File: config.mk
export PLATFORM = asap7
export DESIGN_NAME = rv32i_fetch_unit
export DESIGN_NICKNAME = d
export VERILOG_FILES = /design/src/rtl/rv32i_fetch_unit.sv
export SDC_FILE = /design/constraint.sdc
export NUM_CORES = 1
export LEC_CHECK = 0
export BUFFER_PORTS_ARGS = -buffer_cell BUFx2_ASAP7_75t_R
export CAP_MARGIN = 10
export CELL_PAD_IN_SITES_DETAIL_PLACEMENT = 1
export CELL_PAD_IN_SITES_GLOBAL_PLACEMENT = 1
export CORE_MARGIN = 1
export CORE_UTILIZATION = 31
export CORNER = BC
export CTS_CLUSTER_DIAMETER = 5
export CTS_CLUSTER_SIZE = 40
export DETAILED_ROUTE_END_ITERATION = 10
export HOLD_SLACK_MARGIN = 8.0
export PLACE_DENSITY = 0.57
export SKIP_LAST_GASP = 1
export SLEW_MARGIN = 20
export SYNTH_ARGS = -nofsm -noshare
export SYNTH_HDL_FRONTEND = slang
export SYNTH_SLANG_ARGS = --single-unit
File: constraint.sdc
# times in ps, capacitances in fF
create_clock -name clk -period 330 [get_ports clk]
set_input_delay 66 -clock clk [delete_from_list [all_inputs] [get_ports clk]]
set_output_delay 66 -clock clk [all_outputs]
set_load 1 [all_outputs]
File: src/rtl/rv32i_fetch_unit.sv
// RV32I instruction fetch unit.
// Issues word-aligned fetch requests to instruction memory and tags each
// outstanding request with its PC in a small address FIFO. Returned words
// land in a 2-entry in-order {pc, data} buffer that feeds decode.
// The request credit (outstanding + buffered < 2) guarantees that every
// response has a free buffer slot. A redirect flushes the buffer. Responses
// that are still in flight at the redirect are counted off in DRAIN and
// discarded.
module rv32i_fetch_unit #(
  parameter logic [31:0] RESET_PC = 32'h0000_0000
) (
  input  logic        clk,
  input  logic        reset,
  // Instruction memory request channel
  output logic        imem_req_valid,
  output logic [31:0] imem_req_addr,
  input  logic        imem_req_ready,
  // Instruction memory response channel
  input  logic        imem_rsp_valid,
  input  logic [31:0] imem_rsp_data,
  // Redirect from downstream
  input  logic        redirect_valid,
  input  logic [31:0] redirect_pc,
  // Decode channel
  output logic        inst_valid,
  output logic [31:0] inst_data,
  output logic [31:0] inst_pc,
  input  logic        inst_ready
);

  localparam logic [0:0] ST_RUN   = 1'b0;
  localparam logic [0:0] ST_DRAIN = 1'b1;

  logic [0:0]  state;
  logic [31:0] fetch_pc;
  logic [1:0]  outstanding;  // requests accepted, response not yet seen
  logic [1:0]  drop_cnt;     // in-flight responses to discard after a redirect

  // Address FIFO: the PC of each outstanding request, in issue order.
  logic [31:0] tag_pc [2];
  logic        tag_wr;
  logic        tag_rd;

  // Instruction buffer: {pc, data} pairs waiting for decode.
  logic [31:0] buf_pc   [2];
  logic [31:0] buf_data [2];
  logic        buf_head;
  logic        buf_tail;
  logic [1:0]  buf_count;

  logic        req_fire;
  logic        rsp_fire;
  logic        rsp_push;
  logic        inst_pop;
  logic [2:0]  credit_used;
  logic [1:0]  out_after_rsp;

  // A response with nothing outstanding is a protocol error and is ignored.
  assign rsp_fire      = imem_rsp_valid && (outstanding != 2'd0);
  assign out_after_rsp = outstanding - {1'b0, rsp_fire};
  assign credit_used   = {1'b0, outstanding} + {1'b0, buf_count};

  // Requests are gated by reset so the output is quiet while reset is held.
  // They are also gated by redirect so no request is accepted in a redirect cycle.
  assign imem_req_valid = !reset && (state == ST_RUN) && !redirect_valid &&
                          (credit_used < 3'd2);
  assign imem_req_addr  = fetch_pc;
  assign req_fire       = imem_req_valid && imem_req_ready;

  // A redirect overrides both the response push and the decode pop.
  assign rsp_push = rsp_fire && (state == ST_RUN) && !redirect_valid;
  assign inst_pop = inst_valid && inst_ready && !redirect_valid;

  // The buffer storage is not reset, so gate the data outputs to zero when the buffer is empty.
  assign inst_valid = (buf_count != 2'd0);
  assign inst_data  = inst_valid ? buf_data[buf_head] : 32'h0;
  assign inst_pc    = inst_valid ? buf_pc[buf_head]   : 32'h0;

  // Control state: FSM, fetch PC, request/response bookkeeping, buffer pointers.
  // NOTE: sequential state uses non-blocking assignments so every register
  // samples pre-edge values, independent of statement order.
  always_ff @(posedge clk or posedge reset) begin
    if (reset) begin
      state       <= ST_RUN;
      fetch_pc    <= RESET_PC;
      outstanding <= 2'd0;
      drop_cnt    <= 2'd0;
      tag_wr      <= 1'b0;
      tag_rd      <= 1'b0;
      buf_head    <= 1'b0;
      buf_tail    <= 1'b0;
      buf_count   <= 2'd0;
    end else begin
      // req_fire is already low during a redirect, so this holds in every state.
      outstanding <= out_after_rsp + {1'b0, req_fire};

      if (redirect_valid) begin
        fetch_pc  <= redirect_pc & ~32'h3;
        drop_cnt  <= out_after_rsp;
        state     <= (out_after_rsp != 2'd0) ? ST_DRAIN : ST_RUN;
        // Stale tags are abandoned; DRAIN never consumes them.
        tag_rd    <= tag_wr;
        buf_head  <= 1'b0;
        buf_tail  <= 1'b0;
        buf_count <= 2'd0;
      end else begin
        if (req_fire) begin
          fetch_pc <= fetch_pc + 32'd4;
          tag_wr   <= ~tag_wr;
        end

        if (state == ST_RUN) begin
          if (rsp_fire) begin
            tag_rd <= ~tag_rd;
          end
        end else if (rsp_fire) begin
          drop_cnt <= drop_cnt - 2'd1;
          if (drop_cnt == 2'd1) begin
            state <= ST_RUN;
          end
        end

        if (rsp_push) begin
          buf_tail <= ~buf_tail;
        end
        if (inst_pop) begin
          buf_head <= ~buf_head;
        end
        buf_count <= buf_count + {1'b0, rsp_push} - {1'b0, inst_pop};
      end
    end
  end

  // Storage arrays: the request tag is written on accept, and the buffer entry is written on push.
  // NOTE: the arrays carry no reset; pointers and counts decide validity, so
  // clearing the contents would only add reset fan-out.
  always_ff @(posedge clk) begin
    if (req_fire) begin
      tag_pc[tag_wr] <= fetch_pc;
    end
    if (rsp_push) begin
      buf_pc[buf_tail]   <= tag_pc[tag_rd];
      buf_data[buf_tail] <= imem_rsp_data;
    end
  end

endmodule

Word level (Yosys, flattened, before mapping)
Memories as Yosys holds them, arrays and structs flattened.
Cells that the tools add are included.
{"block": "totals", "n_memories": 3, "ram_bits": 192, "regBits": 43, "elab_cells": 74, "output_inout_bits": 98, "in_bits": 70}
{"block": "classes", "n_bitwise": 6, "order_cmp": 1, "mux": 24, "eq_ne": 2, "reduce_logical": 22, "n_addsub": 7}
{"memory": "buf_data", "depth": 2, "width": 32, "read_ports": 1, "rd_ports_with_merged_regs": 0, "wr": 1, "line_no": "46", "rtl": "logic [31:0] buf_data [2];"}
{"memory": "buf_pc", "depth": 2, "width": 32, "read_ports": 1, "rd_ports_with_merged_regs": 0, "wr": 1, "line_no": "45", "rtl": "logic [31:0] buf_pc [2];"}
{"memory": "tag_pc", "depth": 2, "width": 32, "read_ports": 1, "rd_ports_with_merged_regs": 0, "wr": 1, "line_no": "40", "rtl": "logic [31:0] tag_pc [2];"}
{"op": "2-to-1 mux 32 bit", "n": 4}
{"op": "adder 32 x 3 -> 32 bit (second input constant)", "n": 1}
{"op": "2-to-1 mux 1 bit", "n": 16}
{"op": "nonzero test 2 bit", "n": 8}
{"op": "logical AND 1 bit", "n": 9}
{"op": "2-to-1 mux 2 bit", "n": 4}
{"op": "inverter 1 bit", "n": 6}
{"op": "AND reduction 2 bit", "n": 3}
{"op": "adder 2 x 1 -> 2 bit", "n": 2}
{"op": "subtractor 2 x 1 -> 2 bit", "n": 2}
{"op": "adder 2 x 2 -> 3 bit", "n": 1}
{"op": "less-than comparator 3 x 2 -> 1 bit (second input constant)", "n": 1}
{"op": "== test 2 x 1 -> 1 bit (second input constant)", "n": 1}
{"op": "logical NOT 1 bit", "n": 2}
{"op": "!= test 2 bit (second input constant)", "n": 1}
{"op": "subtractor 2 x 1 -> 2 bit (second input constant)", "n": 1}

Longest topological paths before layout
Gate-level depths: netlist of the first run.
{"block": "depth", "word_depth": 7, "depth_mapped": 8}

Least setup slack after synthesis of the first run
No wires, ideal clock.
{"block": "synth_path", "path_type": "input to register", "from": "in reset", "to": "reg fetch_pc[19], in the netlist imem_req_addr[19]", "arrival_ps": 290.1, "cell_stages": 6, "slack_ps": 25.0, "setup_time_ps": 14.9, "path_cell_list": "INVx1 -> AND4x1 -> AND2x2 -> BUFx2 -> AND5x1 -> AO221x1"}
{"block": "synth_between", "elab_chain_cells": 6}
{"item": "start, declared", "line_no": "13", "rtl": "input logic reset,"}
{"item": "logical NOT 1 bit (no line)"}
{"item": "logical AND 1 bit (3 in series)", "line_no": "65", "rtl": "assign imem_req_valid = !reset && (state == ST_RUN) && !redirect_valid &&"}
{"item": "logical AND 1 bit", "line_no": "68", "rtl": "assign req_fire = imem_req_valid && imem_req_ready;"}
{"item": "nonzero test 2 bit (no line)"}
{"item": "end signal, assigned", "line_no": "98", "rtl": "fetch_pc <= redirect_pc & ~32'h3;"}
{"item": "end signal, assigned", "line_no": "108", "rtl": "fetch_pc <= fetch_pc + 32'd4;"}
{"item": "end, declared", "line_no": "35", "rtl": "logic [31:0] fetch_pc;"}
No other way between the ends.
A chain may end at the register's enable or synchronous reset.

Final worst setup path of the first run
{"block": "layout_path", "from": "reg buf_count[0]", "to": "out inst_data[22]"}
{"block": "layout_between", "elab_chain_cells": 2}
{"item": "start, declared", "line_no": "49", "rtl": "logic [1:0] buf_count;"}
{"item": "start signal, assigned", "line_no": "129", "rtl": "buf_count <= buf_count + {1'b0, rsp_push} - {1'b0, inst_pop};"}
{"item": "nonzero test 2 bit", "line_no": "75", "rtl": "assign inst_valid = (buf_count != 2'd0);"}
{"item": "2-to-1 mux 32 bit", "line_no": "76", "rtl": "assign inst_data = inst_valid ? buf_data[buf_head] : 32'h0;"}
{"item": "end, declared", "line_no": "26", "rtl": "output logic [31:0] inst_data,"}
No other way between the ends.

==> impl_metrics.tcl, run 1 <==
set metrics [dict create \
    run_status "finished clean" \
    cts_tree "built" \
    grt_pass1_wl_mm 5.50 \
    die_height_um 24.3 \
    p_per_area_nw_per_um2 31200 \
    m2_length_mm 1.56 \
    post_cts_resized 0 \
    p_clk_share_pct 35.1 \
    core_area_um2 493 \
    fp-row-count 82 \
    place.gp.congestion 0.554 \
    required_ps 264 \
    crit_fanout 41 \
    numCtsBuffers 41 \
    crit_path_start "buf_count[0]" \
    maxSlewHeadroom_pct 66.1 \
    synth_cells 1203 \
    wl_m3_mm 1.60 \
    drt-total-wl_mm 3.59 \
    fin_skew_ps 7.33 \
    ys_seq_area_share_pct 44.9 \
    io-pin-count 168 \
    htreeDepth 2 \
    slowest_stage "DFFASRHQNx1" \
    finalSetupViolCount 0 \
    slew_violations 0 \
    crit_type "reg -> out" \
    switching_share_pct 28.1 \
    p_leak_uw 0.115 \
    synth_compound_area_share_pct 23.6 \
    ctsLongestPathBuffers 3 \
    cpLargestDelayFamily "flip-flops" \
    synthAdderAreaFrac_pct 0 \
    yosysWarnings 1 \
    m4WireLength_um 267 \
    clock.fmax_mhz 3270 \
    fin_setup_tns_ps 0 \
    drive_gt1_share_pct 33.6 \
    worstSkewPairLatency_ps 70 \
    port_buffers 161 \
    worst_pin_slew_ps 108 \
    fillers 2968 \
    drc_errors 0 \
    cp_data_arrival_time_ps 239 \
    grt_max_degree 68 \
    p_int_uw 4240 \
    synth_comb_area_leader "compound AO/OA/AOI/OAI gates" \
    slowest_delay_ps 48 \
    syn_avg_cell_area_um2 0.128 \
    routed_via_density 6.73 \
    ctsRootBufferMaster "BUFx8" \
    area_delta_synth_final_pct 22.3 \
    critical_path_depth 4 \
    grt_pass1_vias 10400 \
    r2r_start "outstanding[1]" \
    nets 1477 \
    drt_first_pass_iters 3 \
    fin_crit_sh_pct 92.6 \
    pwr-share-seq_pct 37.7 \
    vias 10800 \
    path_buf_inv 2 \
    final_cell_mix "188 x BUFx2, 184 x DFFHQNx1, 165 x NAND2x1" \
    synthSimpleGateAreaFrac_pct 22.2 \
    rr_worst_depth 5 \
    overflow 0 \
    drv_cap 0 \
    holdWs_ps 13.0 \
    min_period_ps 305 \
    p_comb_share_pct 27.2 \
    setup.worst_path.end_class "output pin" \
    cp-start-kind "flop" \
    drtIter0Drc 237 \
    rr_endpoint "imem_req_addr[31]" \
    place_hpwl_mm 2.41 \
    wire_per_inst_um 2.24 \
    final_common_cell "BUFx2" \
    worstHoldPathType "in -> reg" \
    synth_cell_types 35 \
    dieWidth_um 24.3 \
    p_switching_uw 1650 \
    ir_drop_mv 7.75 \
    syn_area_um2 154 \
    grt_usage_pct 7.35 \
    clock_sinks 225 \
    hold_viol 0 \
    clk_pin_slew_ps 9 \
    synth_xor_area_share_pct 0.936 \
    rsz0062_at_grt "no" \
    drtAntennaViolNets 0 \
    initial_core_util_pct 31.3 \
    ys_seq_elements 225 \
    cp-endpoint "inst_data[22]" \
    die_area_um2 590 \
    crit_chain "NAND2x1, BUFx3, OA211x2, BUFx2" \
    r2r_slack_ps 62 \
    n_antenna_cell 0 \
]
==> sequential cells by signal, summed over array words and instances, names as in the netlist <==
signal / cells
buf_head: 1
buf_pc: 60
buf_data: 64
tag_rd: 1
imem_req_addr: 30
tag_wr: 1
outstanding: 2
buf_tail: 1
state: 1
buf_count: 2
drop_cnt: 2
tag_pc: 60
==> cells by family after synthesis <==
family / count (synthesis)
other cells: 2
xor+xnor: 9
simple gates: 381
compound gates: 362
buf+inv: 224
flops: 225
==> worst min path at each step <==
stage / startpoint / end / depth (start not counted)
3_5_place_dp: tag_pc[0][19] / tag_pc[0][19] / 2
6_report: imem_rsp_data[7] / buf_data[1][7] / 2
5_1_grt: imem_rsp_data[10] / buf_data[1][10] / 2
4_1_cts: imem_rsp_data[3] / buf_data[1][3] / 2
2_1_floorplan: buf_data[0][0] / buf_data[0][0] / 2
3_3_place_gp: tag_pc[0][21] / tag_pc[0][21] / 2
==> routing by layer <==
metal | share of wire [%] | global-route usage (%) | vias up
M7 | 0 | 0 | -
M6 | 0 | 0 | 0
M5 | 4.6 | 2.67 | 0
M4 | 7.4 | 2.37 | 145
M3 | 45 | 13.8 | 412
M2 | 43 | 17.3 | 5881
M1 | - | - | 4357
==> cells in the mapped netlist <==
master	instances	area share, %
OR2x2	4	0.23
OA21x2	95	6.3
OR4x1	6	0.40
AO221x1	7	0.66
OR3x4	1	0.085
NOR3x1	2	0.21
OR5x1	3	0.23
AOI21x1	2	0.15
OAI21x1	1	0.076
AND3x1	5	0.28
AND2x2	10	0.57
XNOR2x2	8	0.83
AO21x1	164	9.3
NAND2x1	165	9.4
BUFx3	8	0.45
XOR2x2	1	0.10
INVx1	131	3.7
NOR2x1	137	7.8
NOR2x2	1	0.095
AO32x1	12	0.91
DFFHQNx1	184	35
TIEHIx1	1	0.028
INVx4	1	0.057
OR3x1	26	1.5
TIELOx1	1	0.028
OA211x2	72	5.4
AND4x1	14	0.93
AO221x2	1	0.10
BUFx6f	3	0.28
OR2x4	1	0.076
DFFASRHQNx1	41	10
AO22x1	8	0.68
OR4x2	2	0.15
BUFx2	81	3.8
AND5x1	4	0.30
==> final cells by class <==
class	instances	area [µm²]	share of cell area (%)
inverters	132	5.82	3.08
flip-flops and latches	225	69.2	36.7
tie cells	45	1.97	1.04
clock inverters	11	1.18	0.626
well taps	164	4.78	2.54
multi-input cells	752	72.1	38.2
repair buffers	210	16.5	8.77
clock buffers	64	17.0	9.01
==> what timing repair did <==
| item | in CTS | in global routing |
|---|---|---|
| hold buffers | 18 | 2 |
| setup buffers | 0 | 5 |
| endpoints found under the hold margin | 30 | 3 |
| setup endpoints to repair | 0 | 15 |
==> per-stage QoR <==
stage / utilization, % / setup WS (ps) / total power (µW) / cells / cell area (µm²)
after detailed placement: 34.2 / 35.2 / 3850 / 1503 / 169
after CTS: 38.2 / 10.4 / 5930 / 1596 / 188
after global placement: 34.2 / 36.6 / 3840 / 1503 / 169
final: 38.3 / 24.5 / 5890 / 1603 / 189
after floorplan: - / 25.0 / 3620 / 1246 / 156
after global routing: 38.3 / 6.36 / 6100 / 1603 / 189
==> power groups by stage <==
| stage | clock network (µW) | registers (µW) | logic (µW) |
|---|---|---|---|
| floorplan | 0 | 2210 | 1410 |
| global placement | 0 | 2250 | 1590 |
| detailed placement | 0 | 2250 | 1600 |
| CTS | 2090 | 2230 | 1610 |
| global route | 2140 | 2260 | 1710 |
| finish | 2070 | 2220 | 1600 |
Power figures use the tool's default switching activity.
==> run 2, diff against run 1 <==
==> constraint.sdc (replaced) <==
# times in ps, capacitances in fF
create_clock -name clk -period 330 [get_ports clk]
set_input_delay 82.5 -clock clk [delete_from_list [all_inputs] [get_ports clk]]
set_output_delay 82.5 -clock clk [all_outputs]
set_load 1 [all_outputs]
==> impl_metrics.tcl, run 2 (synthesis gave the netlist of run 1 again) <==
set metrics [dict create \
    routed_via_density 6.76 \
    ctsLongestPathBuffers 3 \
    fin_setup_tns_ps 0 \
    top_layer_used "M5" \
    cts_tree "built" \
    numCtsBuffers 38 \
    crit_fanout 79 \
    port_buffers 161 \
    finalSetupViolCount 0 \
    run_status "finished clean" \
    drt-total-wl_mm 3.53 \
    fin_crit_sh_pct 95.1 \
    p_leak_uw 0.113 \
    pre_cts_slack_ps 30.5 \
    drtIter0Drc 205 \
    worstHoldPathType "in -> reg" \
    io-pin-count 168 \
    dieWidth_um 24.3 \
    ctsRootBufferMaster "BUFx8" \
    largest_reg_flops 64 \
    crit_type "reg -> out" \
    cp-start-kind "flop" \
    utilization_pct 37.7 \
    cp_data_arrival_time_ps 231 \
    die_height_um 24.3 \
    grt_pass1_vias 10200 \
    ir_drop_mv 8.81 \
    clock.fmax_mhz 3190 \
    grt_max_degree 80 \
    overflow 0 \
    largest-register "buf_data" \
    nets 1453 \
    min_period_ps 314 \
    fp-row-count 82 \
    die_area_um2 590 \
    m2_length_mm 1.56 \
    vias 10700 \
    setup.worst_path.end_class "output pin" \
    rsz0062_at_grt "no" \
    grt_pass1_wl_mm 5.47 \
    fin_skew_ps 6.94 \
    place.gp.congestion 0.551 \
    n_antenna_cell 0 \
    post_cts_resized 0 \
    final_common_cell "DFFHQNx1" \
    drive_gt1_share_pct 32.4 \
    drv_cap 0 \
    p_per_area_nw_per_um2 30800 \
    wl_m3_mm 1.56 \
    initial_core_util_pct 31.3 \
    drc_errors 0 \
    wire_per_inst_um 2.24 \
    slew_violations 0 \
    largestRegisters "buf_data x64, buf_pc x60, tag_pc x60" \
    setup_ws_ps 16.3 \
    worstSkewPairLatency_ps 69 \
    holdWs_ps 28.5 \
    hold_viol 0 \
    required_ps 248 \
    m4WireLength_um 253 \
    area_delta_synth_final_pct 20.4 \
    grt_usage_pct 7.27 \
    maxSlewHeadroom_pct 64.2 \
    place_hpwl_mm 2.40 \
    worst_pin_slew_ps 114 \
    drt_first_pass_iters 4 \
    core_area_um2 493 \
    clk_pin_slew_ps 9 \
    htreeDepth 2 \
    clock_sinks 225 \
    final_cell_mix "184 x DFFHQNx1, 167 x BUFx2, 165 x NAND2x1" \
    drtAntennaViolNets 0 \
]
## run 2: cell types whose count changed in the layout (fill, tap and decap cells not counted), moves of 2 or more
| cell | before | now |
|---|---|---|
| BUFx16f | 36 | 34 |
| INVx5 | 5 | 2 |
| BUFx4f | 6 | 2 |
| BUFx2 | 188 | 167 |
| BUFx6f | 14 | 11 |
| INVx3 | 2 | 6 |
## run 2: worst paths after layout
check	start	end	slack, ps	cells past startpoint
worst min-delay path	imem_rsp_data[26]	buf_data[1][26]	28	2
worst max-delay path	buf_head	inst_pc[6]	16	4
worst max register to register	imem_req_addr[9]	imem_req_addr[29]	69	5
worst min register to register	tag_pc[0][3]	tag_pc[0][3]	46	2
max in group asynchronous	reset	imem_req_addr[16]	244	3
min in group asynchronous	reset	drop_cnt[0]	50	3
## run 2: timing repair
action | 4_1_cts | 5_1_grt
setup buffers | 0 | 3
setup endpoints to repair | 0 | 13
endpoints found under the hold margin | 0 | 0
hold buffers | 0 | 0
## run 2: final cells by class
cell class	instances	area [µm²]
timing repair buffer	189	15.2
inverter	132	5.82
fill	2865	307
tap	164	4.78
clock inverter	12	1.11
clock buffer	57	15.4
tie	45	1.97
multi-input combinational	752	72.1
sequential	225	69.2
## run 2: worst max-delay path, stage by stage, from the launching register on
cell and delay [ps]:
DFFASRHQNx1 52, BUFx24 31, NAND2x1 21, OA211x2 22, BUFx2 14
## run 2: stage by stage
stage	power (µW)	area, µm²	cells
4_1_cts	5760	185	1573
2_1_floorplan	3620	156	1246
5_1_grt	5920	186	1576
6_report	5720	186	1576
3_3_place_gp	3840	169	1504
3_5_place_dp	3850	169	1504
## run 2: report_power, final
part,total (µW),switching [µW],leakage [µW],internal (µW)
logic,1600,688,0.0652,908
clock network,1900,571,0.0161,1330
registers,2220,358,0.0319,1860
total,5720,1620,0.113,4100
## run 2: routing by layer
layer  up-vias  global-route usage [%]
M7           -                       0
M6           0                       0
M5           0                    2.61
M4         129                    2.30
M3         430                    13.5
M2        5796                    17.3
M1        4306                       -
==> run 3, diff against run 2 <==
Clock period 330 ps to 340 ps, I/O delays scaled along.
==> impl_metrics.tcl, run 3 (synthesis gave the netlist of run 1 again) <==
set metrics [dict create \
    required_ps 255 \
    die_height_um 24.3 \
    rr_worst_depth 6 \
    worst_pin_slew_ps 151 \
    fin_setup_tns_ps 0 \
    die_area_um2 590 \
    grt_max_degree 72 \
    place_hpwl_mm 2.36 \
    io-pin-count 168 \
    clk_pin_slew_ps 7 \
    utilization_pct 37.7 \
    p_leak_uw 0.113 \
    final_cell_mix "184 x DFFHQNx1, 165 x NAND2x1, 165 x BUFx2" \
    crit_chain "NAND2x1, BUFx3, OA211x2, BUFx2" \
    crit_fanout 35 \
    ctsRootBufferMaster "BUFx8" \
    nets 1450 \
    drtIter0Drc 157 \
    area_delta_synth_final_pct 20.6 \
    n_antenna_cell 0 \
    cp_data_arrival_time_ps 239 \
    finalSetupViolCount 0 \
    setup.worst_path.end_class "output pin" \
    hold_start "imem_rsp_data[26]" \
    fp-row-count 82 \
    largest_reg_flops 64 \
    largest-register "buf_data" \
    whs_path_depth 2 \
    fillers 2886 \
    port_buffers 161 \
    slowest_stage "DFFASRHQNx1" \
    rr_endpoint "buf_pc[1][21]" \
    grt_pass1_vias 10000 \
    vias 10600 \
    grt_pass1_wl_mm 5.46 \
    worstSkewPairLatency_ps 71 \
    grt_usage_pct 7.25 \
    drt_first_pass_iters 3 \
    drv_cap 0 \
    fin_skew_ps 7.12 \
    drive_gt1_share_pct 32.3 \
    worstHoldPathType "in -> reg" \
    run_status "finished clean" \
    p_per_area_nw_per_um2 30500 \
    postCtsSetupBuffers 0 \
    clock_sinks 225 \
    slowest_delay_ps 59 \
    crit_type "reg -> out" \
    final_common_cell "DFFHQNx1" \
    numCtsBuffers 42 \
    drc_errors 0 \
    routed_via_density 6.71 \
    drtAntennaViolNets 0 \
    drt-total-wl_mm 3.54 \
    min_period_ps 324 \
    largestRegisters "buf_data x64, buf_pc x60, tag_pc x60" \
    fin_crit_sh_pct 95.2 \
    initial_core_util_pct 31.3 \
    wire_per_inst_um 2.25 \
    cts_tree "built" \
    r2r_start "outstanding[0]" \
    cp-start-kind "flop" \
    min_to "buf_data[0][26]" \
    ir_drop_mv 6.85 \
    r2r_slack_ps 71 \
    rsz0062_at_grt "no" \
    htreeDepth 2 \
    maxSlewHeadroom_pct 52.9 \
    hold_viol 0 \
    core_area_um2 493 \
    overflow 0 \
    slew_violations 0 \
    post_cts_resized 0 \
    place.gp.congestion 0.546 \
    ctsHoldBuffers 0 \
    dieWidth_um 24.3 \
    ctsLongestPathBuffers 3 \
    clock.fmax_mhz 3090 \
]
==> run 3: layer usage <==
layer | routed length (µm) | GRT usage (%)
M3 | 1590 | 13.7
M7 | 0 | 0
M5 | 152 | 2.17
M4 | 228 | 2.49
M6 | 0 | 0
M2 | 1570 | 17.2
==> run 3: how the worst max path moves through the flow <==
stage	startpoint	end	slack [ps]	cells after the start
after floorplan	reset	imem_req_addr[19]	16	6
after global placement	redirect_valid	imem_req_addr[31]	35	7
after detailed placement	redirect_valid	imem_req_addr[31]	32	7
after CTS	buf_count[0]	inst_pc[21]	9	4
after global routing	buf_count[1]	inst_pc[25]	0.6	4
final	buf_count[1]	inst_data[1]	16	4
==> run 3: where the power goes <==
part / internal [µW] / total [µW] / leakage, µW / switching, µW
combinational: 878 / 1540 / 0.0635 / 664
sequential: 1810 / 2160 / 0.0319 / 348
clock: 1400 / 1970 / 0.0174 / 574
total: 4090 / 5680 / 0.113 / 1590
==> run 3: cell type report <==
cell class | instances | area, µm² | share of cell area, %
multi-input cells | 752 | 72.1 | 38.8
flip-flops and latches | 225 | 69.2 | 37.2
clock buffers | 63 | 16.9 | 9.10
repair buffers | 182 | 14.2 | 7.61
inverters | 132 | 5.82 | 3.13
well taps | 164 | 4.78 | 2.57
tie cells | 45 | 1.97 | 1.06
clock inverters | 11 | 0.991 | 0.533
==> run 3: per-stage QoR <==
stage | cell area, µm² | total power (µW) | std cells | worst slack (ps) | hold slack (ps)
floorplan | 156 | 3520 | 1246 | 16.0 | 44.4
global placement | 168 | 3720 | 1500 | 34.6 | 45.4
detailed placement | 168 | 3740 | 1500 | 32.3 | 45.3
CTS | 186 | 5730 | 1574 | 9.44 | 25.6
global route | 186 | 5880 | 1574 | 0.580 | 25.3
finish | 186 | 5680 | 1574 | 16.3 | 30.0
==> run 3: worst max-delay path: cells and delay by family, from the launching register on <==
family,cells,cell delay (ps)
buf+inv,2,45
simple gates,1,12
flops,1,59
compound gates,1,42
